==> config.mk <==
export PLATFORM = ihp-sg13g2
export DESIGN_NAME = seq_mult_ctrl
export DESIGN_NICKNAME = d
export VERILOG_FILES = /design/src/rtl/seq_mult_ctrl_pkg.sv /design/src/rtl/yAdder32.sv /design/src/rtl/seq_mult_ctrl.sv
export SDC_FILE = /design/constraint.sdc
export NUM_CORES = 1
export LEC_CHECK = 0
export ABC_AREA = 1
export BUFFER_PORTS_ARGS = -buffer_cell sg13g2_buf_2
export CAP_MARGIN = 20
export CORE_MARGIN = 20
export CORE_UTILIZATION = 40
export DETAILED_ROUTE_END_ITERATION = 8
export GPL_TIMING_DRIVEN = 0
export HOLD_SLACK_MARGIN = 0.03
export SLEW_MARGIN = 20
export SYNTH_ARGS = -nofsm -noshare
export SYNTH_HDL_FRONTEND = slang
export SYNTH_SLANG_ARGS = --single-unit
export TNS_END_PERCENT = 100
==> constraint.sdc <==
create_clock -name clk -period 7.65 [get_ports clk]
set_input_delay 0 -clock clk [delete_from_list [all_inputs] [get_ports clk]]
set_output_delay 0 -clock clk [all_outputs]
set_load 0.01 [all_outputs]
==> src/rtl/seq_mult_ctrl_pkg.sv <==
`default_nettype none
// ============================================================================
// Module   : seq_mult_ctrl_pkg
// Purpose  : Shared constants and state encoding for the sequential multiplier.
// Revision : 1.0
// ============================================================================
package seq_mult_ctrl_pkg;

   localparam int MUL_ITER = 32;
   localparam int ADDER_W  = 32;

   typedef enum logic {
      ST_IDLE = 1'b0,
      ST_RUN  = 1'b1
   } mult_state_t;

endpackage : seq_mult_ctrl_pkg
`default_nettype wire

==> src/rtl/yAdder32.sv <==
`default_nettype none
// ============================================================================
// Module   : yAdder32
// Purpose  : 32-bit ripple-carry adder with carry-in and carry-out.
// Revision : 1.0
// ============================================================================
module yAdder32 (
   input  logic [31:0] a,
   input  logic [31:0] b,
   input  logic        cin,
   output logic [31:0] z,
   output logic        cout
);

   logic [32:0] w_carry;

   assign w_carry[0] = cin;

   for (genvar i = 0; i < 32; i++) begin : g_bit
      logic w_p;
      assign w_p            = a[i] ^ b[i];
      assign z[i]           = w_p ^ w_carry[i];
      assign w_carry[i + 1] = (a[i] & b[i]) | (w_p & w_carry[i]);
   end

   assign cout = w_carry[32];

endmodule : yAdder32
`default_nettype wire

==> src/rtl/seq_mult_ctrl.sv <==
`default_nettype none
// ============================================================================
// Module   : seq_mult_ctrl
// Purpose  : 32x32 unsigned shift-add multiplier sequencing one yAdder32.
// Revision : 1.0
// ============================================================================
module seq_mult_ctrl
   import seq_mult_ctrl_pkg::*;
#(
   parameter int WIDTH = 32,
   parameter int CNT_W = 6
) (
   input  logic             clk,
   input  logic             rst,
   input  logic             start,
   input  logic [WIDTH-1:0] a,
   input  logic [WIDTH-1:0] b,
   output logic             busy,
   output logic             done,
   output logic [WIDTH-1:0] prod_hi,
   output logic [WIDTH-1:0] prod_lo
);

   localparam logic [CNT_W-1:0] c_last = CNT_W'(MUL_ITER - 1);

   if (WIDTH != ADDER_W) begin : g_bad_width
      $error("seq_mult_ctrl: WIDTH must equal the adder width");
   end
   if ((2 ** CNT_W) <= WIDTH) begin : g_bad_cnt
      $error("seq_mult_ctrl: CNT_W too narrow for WIDTH iterations");
   end

   mult_state_t      r_state, w_state_nxt;
   logic [WIDTH-1:0] r_m,  w_m_nxt;
   logic [WIDTH-1:0] r_hi, w_hi_nxt;
   logic [WIDTH-1:0] r_lo, w_lo_nxt;
   logic [CNT_W-1:0] r_cnt, w_cnt_nxt;
   logic             r_done, w_done_nxt;

   logic [WIDTH-1:0] w_sum;
   logic             w_cout;

   yAdder32 u_adder (
      .a    (r_hi),
      .b    (r_m),
      .cin  (1'b0),
      .z    (w_sum),
      .cout (w_cout)
   );

   always_ff @(posedge clk) begin
      if (rst) begin
         r_state <= ST_IDLE;
         r_m     <= '0;
         r_hi    <= '0;
         r_lo    <= '0;
         r_cnt   <= '0;
         r_done  <= 1'b0;
      end else begin
         r_state <= w_state_nxt;
         r_m     <= w_m_nxt;
         r_hi    <= w_hi_nxt;
         r_lo    <= w_lo_nxt;
         r_cnt   <= w_cnt_nxt;
         r_done  <= w_done_nxt;
      end
   end

   always_comb begin
      w_state_nxt = r_state;
      w_m_nxt     = r_m;
      w_hi_nxt    = r_hi;
      w_lo_nxt    = r_lo;
      w_cnt_nxt   = r_cnt;
      w_done_nxt  = 1'b0;

      case (r_state)
         ST_IDLE: begin
            if (start) begin
               w_m_nxt     = a;
               w_hi_nxt    = '0;
               w_lo_nxt    = b;
               w_cnt_nxt   = '0;
               w_state_nxt = ST_RUN;
            end
         end
         ST_RUN: begin
            // The 33-bit partial sum shifts right so the carry lands in HI's MSB.
            if (r_lo[0]) begin
               {w_hi_nxt, w_lo_nxt} = {w_cout, w_sum, r_lo[WIDTH-1:1]};
            end else begin
               {w_hi_nxt, w_lo_nxt} = {1'b0, r_hi, r_lo[WIDTH-1:1]};
            end
            w_cnt_nxt = r_cnt + CNT_W'(1);
            if (r_cnt == c_last) begin
               w_state_nxt = ST_IDLE;
               w_done_nxt  = 1'b1;
            end
         end
         default: begin
            w_state_nxt = ST_IDLE;
         end
      endcase
   end

   assign busy    = (r_state == ST_RUN);
   assign done    = r_done;
   assign prod_hi = r_hi;
   assign prod_lo = r_lo;

endmodule : seq_mult_ctrl
`default_nettype wire

==> qor.txt, run 1 <==
Clock buffer depth = 2
#FFs+latches synth = 104
Skew-Pair Late Insertion Delay = 0.30 ns
Hold Crit Start = a[5]
MaxCap Viol Count = 0
P per Cell Area = 97.1 mW/mm^2
Share of layout cells above drive strength 1 = 21.2%
Pins Over Slew Limit = 0
Fin Clk Skew = 0.00263 ns
RR Startpoint = prod_hi[1]
P&R area growth vs syn = 39.8%
Worst IR drop on VDD = 2.28 mV
Total number of vias = 5,427
Worst EP required = 7.83 ns
Clock transition at path regs = 0.03 ns
F_max = 273 MHz
CP Max Fanout = 5
Slowest CP cell = dfrbpq_1
CTS tree = done
Crit-path max cell delay = 0.22 ns
Critical path class = reg -> reg
Final Hold Viols = 0
FF-to-FF path depth = 65
Failing checks = fanout limit
1st-pass router iterations = 4
Final period util = 47.9%
CTS sink count = 104
Antenna violations before repair = 0
Post-route DRC = 0
DRT antenna net count = 0
Post-CTS setup buffer count = 0
Most frequent cells in the layout = buf_2 (134), a21oi_1 (130), dfrbpq_1 (104), tiehi (104), nand2_1 (99)
Starting DRT DRC Count = 191
Worst flop-to-flop path endpoint = prod_hi[30]
Starting density of the core = 41.6%
Core Rows = 41
Hold buffers post-CTS = 66
Worst Hold End = r_m[5]
Num CTS Buffers = 17
IO buf count = 131
RSZ-0062 raised after global routing = false
Post-Syn Area = 0.0103 sq mm
Finish-stage setup viols = 0
Drt wl/cell = 23.3 um
Mapped Cells = 667
Core Area = 0.0248 sq mm
Dpl hpwl = 18,400 um
Hold slack final = 0.241 ns
Gr ovfl total = 0
Largest net degree at the start of global routing = 17
Vias in the first global route = 5,680
Total wire length = 24,100 um
Worst Path Arrival = 3.84 ns
Max-fanout violation count = 1
CTS H-Tree Depth = 4
Sequential element share of the synthesized area = 49.4%
Number of synthesis warnings = 1
Die width = 201 um
WL Metal2 = 13,100 um
First-pass GRT wire length = 37,200 um
Status = complete, but fails checks
Crit path time final = 3.66 ns
Hold depth = 4
Most common cell after layout, fill and taps aside = buf_2
Final nets = 1,095
Io pins = 133
Die area = 0.0403 sq mm
Post-cts resize count = 0
Worst hold path type = in -> reg
Slew at the pin with the worst max-slew slack = 0.233 ns
DR WL Metal3 = 10,700 um
Tap cells = 0
Worst slew margin = 90.7%
Via/cell ratio = 5.25
Die Y = 201 um
Synth unique cells = 24
R2R Setup Slk = 3.99 ns
# diodes = 0
Routability cong. = 0.563
Pleak = 0.737 uW
CP startpoint kind = flop
CTS root buf = buf_8
Endpoint class of the critical path = flop
GRT Total Usage = 8.11%
Avg Cell Area, Syn = 15.5 sq um
Final TNS setup = 0 ns
DR WL Metal4 = 316 um
DR top layer = Metal4
Most frequent CP cell = nand2_2
-- state kept, by name, indices dropped and copies added (netlist names) --
name and flops:
prod_hi 32, prod_lo 32, r_m 32, r_cnt 6
busy 1, done 1
-- metal layers --
metal / global-route usage (%) / vias to the layer above
Metal1: - / 2939
Metal2: 20.0 / 2421
Metal3: 13.1 / 67
Metal4: 0 / 0
Metal5: 0 / -
-- critical path: cells and delay by family, from the launching register on --
| kind | cells | cell delay (ns) |
|---|---|---|
| flip-flops | 1 | 0.22 |
| AO/OA/AOI/OAI | 2 | 0.15 |
| AND/OR/NAND/NOR | 63 | 3.18 |
-- synth_stat cells (all sizes together) --
cell,count,area (sq um)
a21oi,132,1210
nand3b,1,12.7
dlygate4sd2,1,14.5
buf,42,334
nor3,5,45.4
nand2b,3,27.2
tiehi,1,7.26
a221oi,1,14.5
inv,47,256
dfrbpq,104,5090
nand2,162,1400
nor2,6,47.2
a22oi,32,347
nand3,2,18.1
o21ai,66,599
xnor2,30,435
nand4,2,21.8
xor2,30,435
-- worst max-delay path by stage --
stage | cells past startpoint | startpoint | slack [ns] | endpoint
6_report | 65 | prod_hi[1] | 3.99 | prod_hi[30]
5_1_grt | 65 | prod_hi[1] | 3.59 | prod_hi[30]
4_1_cts | 65 | prod_hi[1] | 3.98 | prod_hi[30]
3_5_place_dp | 65 | prod_hi[1] | 4.00 | prod_hi[30]
3_3_place_gp | 65 | prod_hi[1] | 4.10 | prod_hi[30]
2_1_floorplan | 65 | prod_hi[1] | 4.34 | prod_hi[30]
-- through the flow --
step	util, %	setup WS (ns)	total power [uW]	cells	instance area, sq um
3_3_place_gp	49.3	4.10	899	901	12300
3_5_place_dp	50.6	4.00	908	943	12600
6_report	58.1	3.99	1400	1034	14400
2_1_floorplan	-	4.34	857	770	11100
5_1_grt	58.1	3.59	1450	1034	14400
4_1_cts	58.1	3.98	1410	1034	14400
-- where the power goes --
group          internal, uW  switching, uW
registers               769           16.3
logic                  64.8           73.5
clock network           316            162
total                  1150            252
-- cells by family after synthesis --
logic type / after synthesis / synth area share, %
other: 1 / 0.0703
AND/OR/NAND/NOR: 181 / 15.3
flip-flops: 104 / 49.4
XOR/XNOR: 60 / 8.44
buffers and inverters: 90 / 5.85
AO/OA/AOI/OAI: 231 / 21.0
-- layout make-up --
type / count / area, sq um
sequential: 104 / 5090
tie: 104 / 755
timing repair buffer: 239 / 2570
clock buffer: 17 / 749
inverter: 47 / 256
clock inverter: 8 / 43.5
fill: 1375 / 10400
buffer: 43 / 348
multi-input combinational: 472 / 4620
(Power assumes the default switching activity.)
==> run 2, diff against run 1 <==
--- a/config.mk
+++ b/config.mk
@@ -5,7 +5,7 @@
 export SDC_FILE = /design/constraint.sdc
 export NUM_CORES = 1
 export LEC_CHECK = 0
-export ABC_AREA = 1
+export ABC_AREA = 0
 export BUFFER_PORTS_ARGS = -buffer_cell sg13g2_buf_2
 export CAP_MARGIN = 20
 export CORE_MARGIN = 20
==> constraint.sdc (replaced) <==
create_clock -name clk -period 3.75 [get_ports clk]
set_input_delay 0 -clock clk [delete_from_list [all_inputs] [get_ports clk]]
set_output_delay 0 -clock clk [all_outputs]
set_load 0.01 [all_outputs]
==> run 2 against run 1 <==
The run still ends with fanout limit unresolved. Die area is 14% higher. Clock skew is 0.0031 ns higher. Design area is 13% higher. Largest power group unchanged. Synthesized cell count is 28% higher. Clock power is 110% higher. Combinational power is 120% higher. Total power is 110% higher. Setup slack worse by 2.5 ns. Highest routed layer unchanged. Wire length is 27% higher. Largest cell class is now multi-input combinational cells. Critical endpoint is now prod_hi[31]. Sequential share of layout area is 4.0 points lower.
==> qor.txt, run 2 <==
Status = complete, but fails checks
Failing checks = fanout limit
IO buf count = 130 (-0.76%)
P per Cell Area = 176 mW/mm^2 (+82%)
1st-pass router iterations = 4 (unchanged)
#FFs+latches synth = 104 (unchanged)
CTS H-Tree Depth = 4 (unchanged)
DR WL Metal3 = 14,100 um (+32%)
Starting DRT DRC Count = 326 (+71%)
Synth top area cells = dfrbpq_1 (42%), nand2_1 (10%), a21oi_1 (8.0%)
CP Max Fanout = 7 (+2)
Core Rows = 45 (+9.8%)
Number of synthesis warnings = 1 (unchanged)
Most common cell after layout, fill and taps aside = nand2_1
MaxCap Viol Count = 0 (unchanged)
# diodes = 0 (unchanged)
CTS root buf = buf_8
Die width = 215 um (+6.9%)
Total number of vias = 6,754 (+24%)
Skew-Pair Late Insertion Delay = 0.30 ns (about the same)
Worst hold path type = in -> reg
Starting density of the core = 41.1% (-0.43 points)
Via/cell ratio = 5.52 (+5.2%)
Critical path class = reg -> reg
Most frequent CP cell = a221oi_1
Drt wl/cell = 25.0 um (+7.4%)
CTS tree = done
DRT antenna net count = 0 (unchanged)
Flop pwr share = 55.0% (-1.0 points)
CP startpoint kind = flop
Crit path time final = 2.30 ns (-1.37 ns)
Finish-stage setup viols = 0 (unchanged)
Critical path cell sequence = a22oi_1 > o21ai_1 > a221oi_1 > a221oi_1 > buf_4 > nor4_2 > a21o_1 > a221oi_1 > nor3_1 > o21ai_1 > nand4_1 > nand3_1
F_max = 436 MHz (+60%)
Post-route cell area = 0.0163 sq mm (+13%)
Crit-path max cell delay = 0.27 ns (+0.05 ns)
Largest net degree at the start of global routing = 17 (unchanged)
WL Metal2 = 15,600 um (+19%)
Final Hold Viols = 0 (unchanged)
DR WL Metal4 = 866 um (+170%)
Post-route DRC = 0 (unchanged)
Clock network fraction of design power = 34.5% (+0.4 points)
Worst slew margin = 72.4% (-18 points)
Worst Path Arrival = 2.48 ns (-1.36 ns)
Post-Syn Area = 0.0122 sq mm (+18%)
First-pass GRT wire length = 46,900 um (+26%)
Mapped Cells = 854 (+28%)
Dpl hpwl = 24,000 um (+30%)
Vias in the first global route = 7,026 (+24%)
Post-Place Cell Area = 0.0144 sq mm (+15%)
GRT Total Usage = 8.96% (+0.85 points)
Fin Clk Skew = 0.00573 ns (+0.00310 ns)
Synth cell count leaders = nand2_1 (171), a21oi_1 (108), dfrbpq_1 (104)
Total wire length = 30,600 um (+27%)
Synth Flop Type = dfrbpq_1
Critical path buffers and inverters = 1 (+1)
Synth unique cells = 34 (+42%)
Most frequent cells in the layout = nand2_1 (171), buf_2 (141), a21oi_1 (108)
Share of layout cells above drive strength 1 = 14.1% (-7.0 points)
Final period util = 61.2% (+13 points)
Clock transition at path regs = 0.03 ns (about the same)
Routability cong. = 0.573 (+1.7%)
Logic pwr share = 10.5% (+0.6 points)
P&R area growth vs syn = 33.8%
Pleak = 0.919 uW (+25%)
Worst IR drop on VDD = 3.62 mV (+58%)
Die area = 0.0460 sq mm (+14%)
Max-fanout violation count = 1 (unchanged)
Clock buffer depth = 2 (unchanged)
RSZ-0062 raised after global routing = false
Core Area = 0.0296 sq mm (+19%)
Avg Cell Area, Syn = 14.3 sq um (-7.8%)
Num CTS Buffers = 17 (unchanged)
Antenna violations before repair = 0 (unchanged)
Slew at the pin with the worst max-slew slack = 0.693 ns (+0.460 ns)
CTS sink count = 104 (unchanged)
Switching power = 529 uW (+110%)
Worst EP required = 3.93 ns (-3.90 ns)
Io pins = 133 (unchanged)
Final TNS setup = 0 ns (unchanged)
Slowest CP cell = a221oi_1
Sequential element share of the synthesized area = 41.8% (-7.5 points)
Tap cells = 0 (unchanged)
Pins Over Slew Limit = 0 (unchanged)
Endpoint class of the critical path = flop
Post-CTS setup buffer count = 0 (unchanged)
Int Pwr = 2350 uW (+100%)
Final nets = 1,284 (+17%)
Yosys top cell by area = dfrbpq_1
Count leader, synth = nand2_1
Gr ovfl total = 0 (unchanged)
Family with the most delay on the worst path = compound AO/OA/AOI/OAI gates
Area fraction of the dominant cell type after synthesis = 41.8% (-7.5 points)
Die Y = 215 um (+6.9%)
Final Core Density = 55.0% (-3.1 points)
Sw Share = 18.4% (+0.45 points)
-- run 2: path summary, 6_finish.rpt --
kind	from	cells after the start	slack (ns)	end
max reg2reg	prod_hi[0]	12	1.45	prod_hi[31]
min	start	5	0.14	prod_hi[20]
max	prod_hi[0]	12	1.45	prod_hi[31]
min reg2reg	r_m[30]	2	0.29	r_m[30]
-- run 2: area by class of cell --
type / count / area (sq um)
inverters: 32 / 174
clock buffers: 17 / 749
multi-input cells: 643 / 6260
repair buffers: 241 / 2570
tie cells: 104 / 755
clock inverters: 8 / 43.5
flip-flops and latches: 104 / 5090
plain buffers: 74 / 653
fillers: 1723 / 13300
-- run 2: per-layer routing --
layer | track usage, % | vias to the layer above | part of all wire, %
Metal1 | - | 3624 | -
Metal2 | 21.3 | 3010 | 51
Metal3 | 15.0 | 120 | 46
Metal4 | 0.223 | 0 | 2.8
Metal5 | 0 | - | 0
-- run 2: power by group through the flow --
stage | clock, uW | combinational (uW) | sequential (uW)
finish | 993 | 302 | 1580
global route | 1050 | 335 | 1590
CTS | 1010 | 302 | 1580
detailed placement | 0 | 258 | 1600
global placement | 0 | 241 | 1600
floorplan | 0 | 148 | 1590
-- run 2: logic make-up after synthesis --
| logic type | share of synthesized area, % |
|---|---|
| buffers and inverters | 6.79 |
| AO/OA/AOI/OAI | 15.8 |
| other | 0.0596 |
| multiplexers | 4.76 |
| XOR/XNOR | 4.17 |
| AND/OR/NAND/NOR | 26.6 |
| flip-flops | 41.8 |
-- run 2: repair_timing --
action | in CTS | in global routing
endpoints found under the hold margin | 66 | 0
hold buffers | 65 | 0
resized for setup | 0 | 0
-- run 2: worst min-delay path: cells and delay by family --
kind / cells / cell delay (ns)
AOI/OAI and AO/OA: 1 / 0.06
buffers and inverters: 3 / 0.29
and+or+nand+nor: 1 / 0.05
-- run 2: per-stage QoR --
step	hold WS (ns)	power [uW]	instances	setup slack (ns)
5_1_grt	0.153	2970	1223	1.17
2_1_floorplan	0.106	1740	957	1.84
4_1_cts	0.112	2890	1223	1.42
3_5_place_dp	0.176	1850	1133	1.42
6_report	0.144	2880	1223	1.45
3_3_place_gp	0.171	1840	1087	1.47
==> run 3, diff against run 2 <==
==> constraint.sdc (replaced) <==
create_clock -name clk -period 2.3 [get_ports clk]
set_input_delay 0 -clock clk [delete_from_list [all_inputs] [get_ports clk]]
set_output_delay 0 -clock clk [all_outputs]
set_load 0.01 [all_outputs]
==> run 3 against run 2 <==
The run still ends with fanout limit unresolved. Setup slack worse by 1.3 ns. Clock power is 63% higher. Count of clock-buffer cells in the layout stayed put. Sequential share of layout area is 0.087 points lower. Global-route usage hardly changed. Clock skew hardly changed. Combinational power is 63% higher. Via count is 0.67% higher. Flip-flop and latch count stayed put.
==> qor.txt, run 3 (same netlist as run 2, synthesis figures left out) <==
First-pass GRT wire length = 47,000 um (+0.15%)
Via/cell ratio = 5.52 (about the same)
MaxCap Viol Count = 0 (unchanged)
Clock buffer depth = 2 (unchanged)
Worst EP required = 2.48 ns (-1.45 ns)
Most frequent cells in the layout = nand2_1 (171), buf_2 (143), buf_1 (108), a21oi_1 (108), tiehi (104)
CTS root buf = buf_8
Vias in the first global route = 7,034 (+0.11%)
Routability cong. = 0.573 (unchanged)
Most common cell after layout, fill and taps aside = nand2_1
Total wire length = 30,700 um (+0.35%)
Placed Instances = 1,133 (unchanged)
Share of layout cells above drive strength 1 = 14.5% (+0.40 points)
DR WL Metal4 = 953 um (+10%)
Crit path time final = 2.18 ns (-0.117 ns)
Pwr Total = 4690 uW (+63%)
Family with the most delay on the worst path = simple AND/OR/NAND/NOR gates
Starting density of the core = 41.1% (unchanged)
Clock transition at path regs = 0.03 ns (about the same)
Antenna violations before repair = 0 (unchanged)
Largest net degree at the start of global routing = 17 (unchanged)
Gr ovfl total = 0 (unchanged)
DR WL Metal3 = 14,200 um (+0.71%)
CTS tree = done
Hold Crit Start = start
Slowest CP cell = nor4_2
CTS H-Tree Depth = 4 (unchanged)
1st-pass router iterations = 4 (unchanged)
WL Metal2 = 15,500 um (-0.52%)
Io pins = 133 (unchanged)
Core Area = 0.0296 sq mm (unchanged)
Flip-flop and latch area = 0.00510 sq mm (+0.14%)
Finish-stage setup viols = 0 (unchanged)
P&R area growth vs syn = 34.3%
Dpl hpwl = 24,000 um (unchanged)
Worst hold path type = in -> reg
Die area = 0.0460 sq mm (unchanged)
Worst IR drop on VDD = 5.91 mV (+63%)
Worst flop-to-flop path endpoint = prod_hi[28]
Num CTS Buffers = 17 (unchanged)
Failing checks = fanout limit
Post-Place Cell Area = 0.0144 sq mm (unchanged)
F_max = 459 MHz (+5.4%)
DRT antenna net count = 0 (unchanged)
CP startpoint kind = flop
Final period util = 94.7% (+33 points)
Max-fanout violation count = 1 (unchanged)
RR Startpoint = r_m[19]
# diodes = 0 (unchanged)
Fin cells = 1,231 (+0.65%)
Critical Path Source = r_m[19]
Final Hold Viols = 0 (unchanged)
Worst slew margin = 72.4% (about the same)
Post-route cell area = 0.0164 sq mm (+0.42%)
Total number of vias = 6,799 (+0.67%)
Worst Path Arrival = 2.36 ns (-0.12 ns)
Critical path cell sequence = buf_2 > buf_1 > or2_1 > nand4_1 > nor4_2 > or2_2 > o21ai_1 > a21o_1 > a21o_1 > buf_1 > a21o_1 > a221oi_1 > buf_1 > o21ai_1 > nand3_1
Multi-input logic area = 0.00626 sq mm (unchanged)
Critical path buffers and inverters = 4 (+3)
R2R Setup Slk = 0.12 ns (-1.33 ns)
Crit-path max cell delay = 0.24 ns (-0.03 ns)
FF-to-FF path depth = 15 (+3)
P per Cell Area = 287 mW/mm^2 (+62%)
CP Max Fanout = 8 (+1)
Critical path class = reg -> reg
Endpoint class of the critical path = flop
CTS sink count = 104 (unchanged)
Hold depth = 5 (unchanged)
Starting DRT DRC Count = 299 (-8.3%)
Pleak = 0.916 uW (-0.37%)
Die Y = 215 um (unchanged)
Die width = 215 um (unchanged)
Tap cells = 0 (unchanged)
Final nets = 1,292 (+0.62%)
GRT Total Usage = 8.97% (+0.015 points)
Post-route DRC = 0 (unchanged)
Worst Hold End = prod_hi[20]
Status = complete, but fails checks
Fillers = 1,720 (-0.17%)
Fin Clk Skew = 0.00579 ns (+0.0000670 ns)
IO buf count = 130 (unchanged)
Pins Over Slew Limit = 0 (unchanged)
Slew at the pin with the worst max-slew slack = 0.693 ns (+0.000116 ns)
Skew-Pair Late Insertion Delay = 0.30 ns (about the same)
CP Depth = 15 (+3)
Core Rows = 45 (unchanged)
Drt wl/cell = 24.9 um (-0.30%)
run 3: per-stage QoR:
stage / util (%) / worst slack [ns] / setup TNS (ns) / hold WS [ns]
2_1_floorplan: - / 0.388 / 0 / 0.106
3_3_place_gp: 47.6 / 0.0151 / 0 / 0.171
3_5_place_dp: 48.7 / -0.0272 / -0.0328 / 0.176
4_1_cts: 55.0 / 0.0753 / 0 / 0.112
5_1_grt: 55.2 / -0.00830 / -0.0165 / 0.153
6_report: 55.2 / 0.122 / 0 / 0.147
run 3: worst max path at each step:
stage,endpoint,slack [ns]
3_5_place_dp,prod_hi[31],-0.03
6_report,prod_hi[28],0.12
5_1_grt,prod_hi[28],-0.008
3_3_place_gp,prod_hi[31],0.02
2_1_floorplan,prod_hi[31],0.39
4_1_cts,prod_hi[31],0.08
run 3: tightest hold or removal path, delay by kind of cell:
kind	cells	cell delay, ns
buf+inv	3	0.30
compound gates	1	0.06
simple gates	1	0.05
run 3: layout make-up:
class / instances / share of cell area, %
clock buffers: 17 / 4.58
tie cells: 104 / 4.61
repair buffers: 250 / 16.1
multi-input cells: 643 / 38.2
flip-flops and latches: 104 / 31.2
inverters: 32 / 1.06
plain buffers: 73 / 3.95
clock inverters: 8 / 0.266
run 3: power by group:
group	internal [uW]	total (uW)	switching, uW
clock	1050	1620	567
combinational	234	492	258
sequential	2540	2580	41.0
run 3: metal layers:
| layer | vias up | part of all wire, % | GRT usage [%] |
|---|---|---|---|
| Metal2 | 3035 | 50 | 21.4 |
| Metal3 | 122 | 46 | 15.0 |
| Metal4 | 0 | 3.1 | 0.223 |
| Metal5 | - | 0 | 0 |
| Metal1 | 3642 | - | - |
run 3: timing repair:
action                                  4_1_cts  5_1_grt
resized for setup                             0        4
pin swaps                                     1        8
endpoints found under the setup margin        3       11
setup buffers                                 1        8
endpoints found under the hold margin        66        0
hold buffers                                 65        0
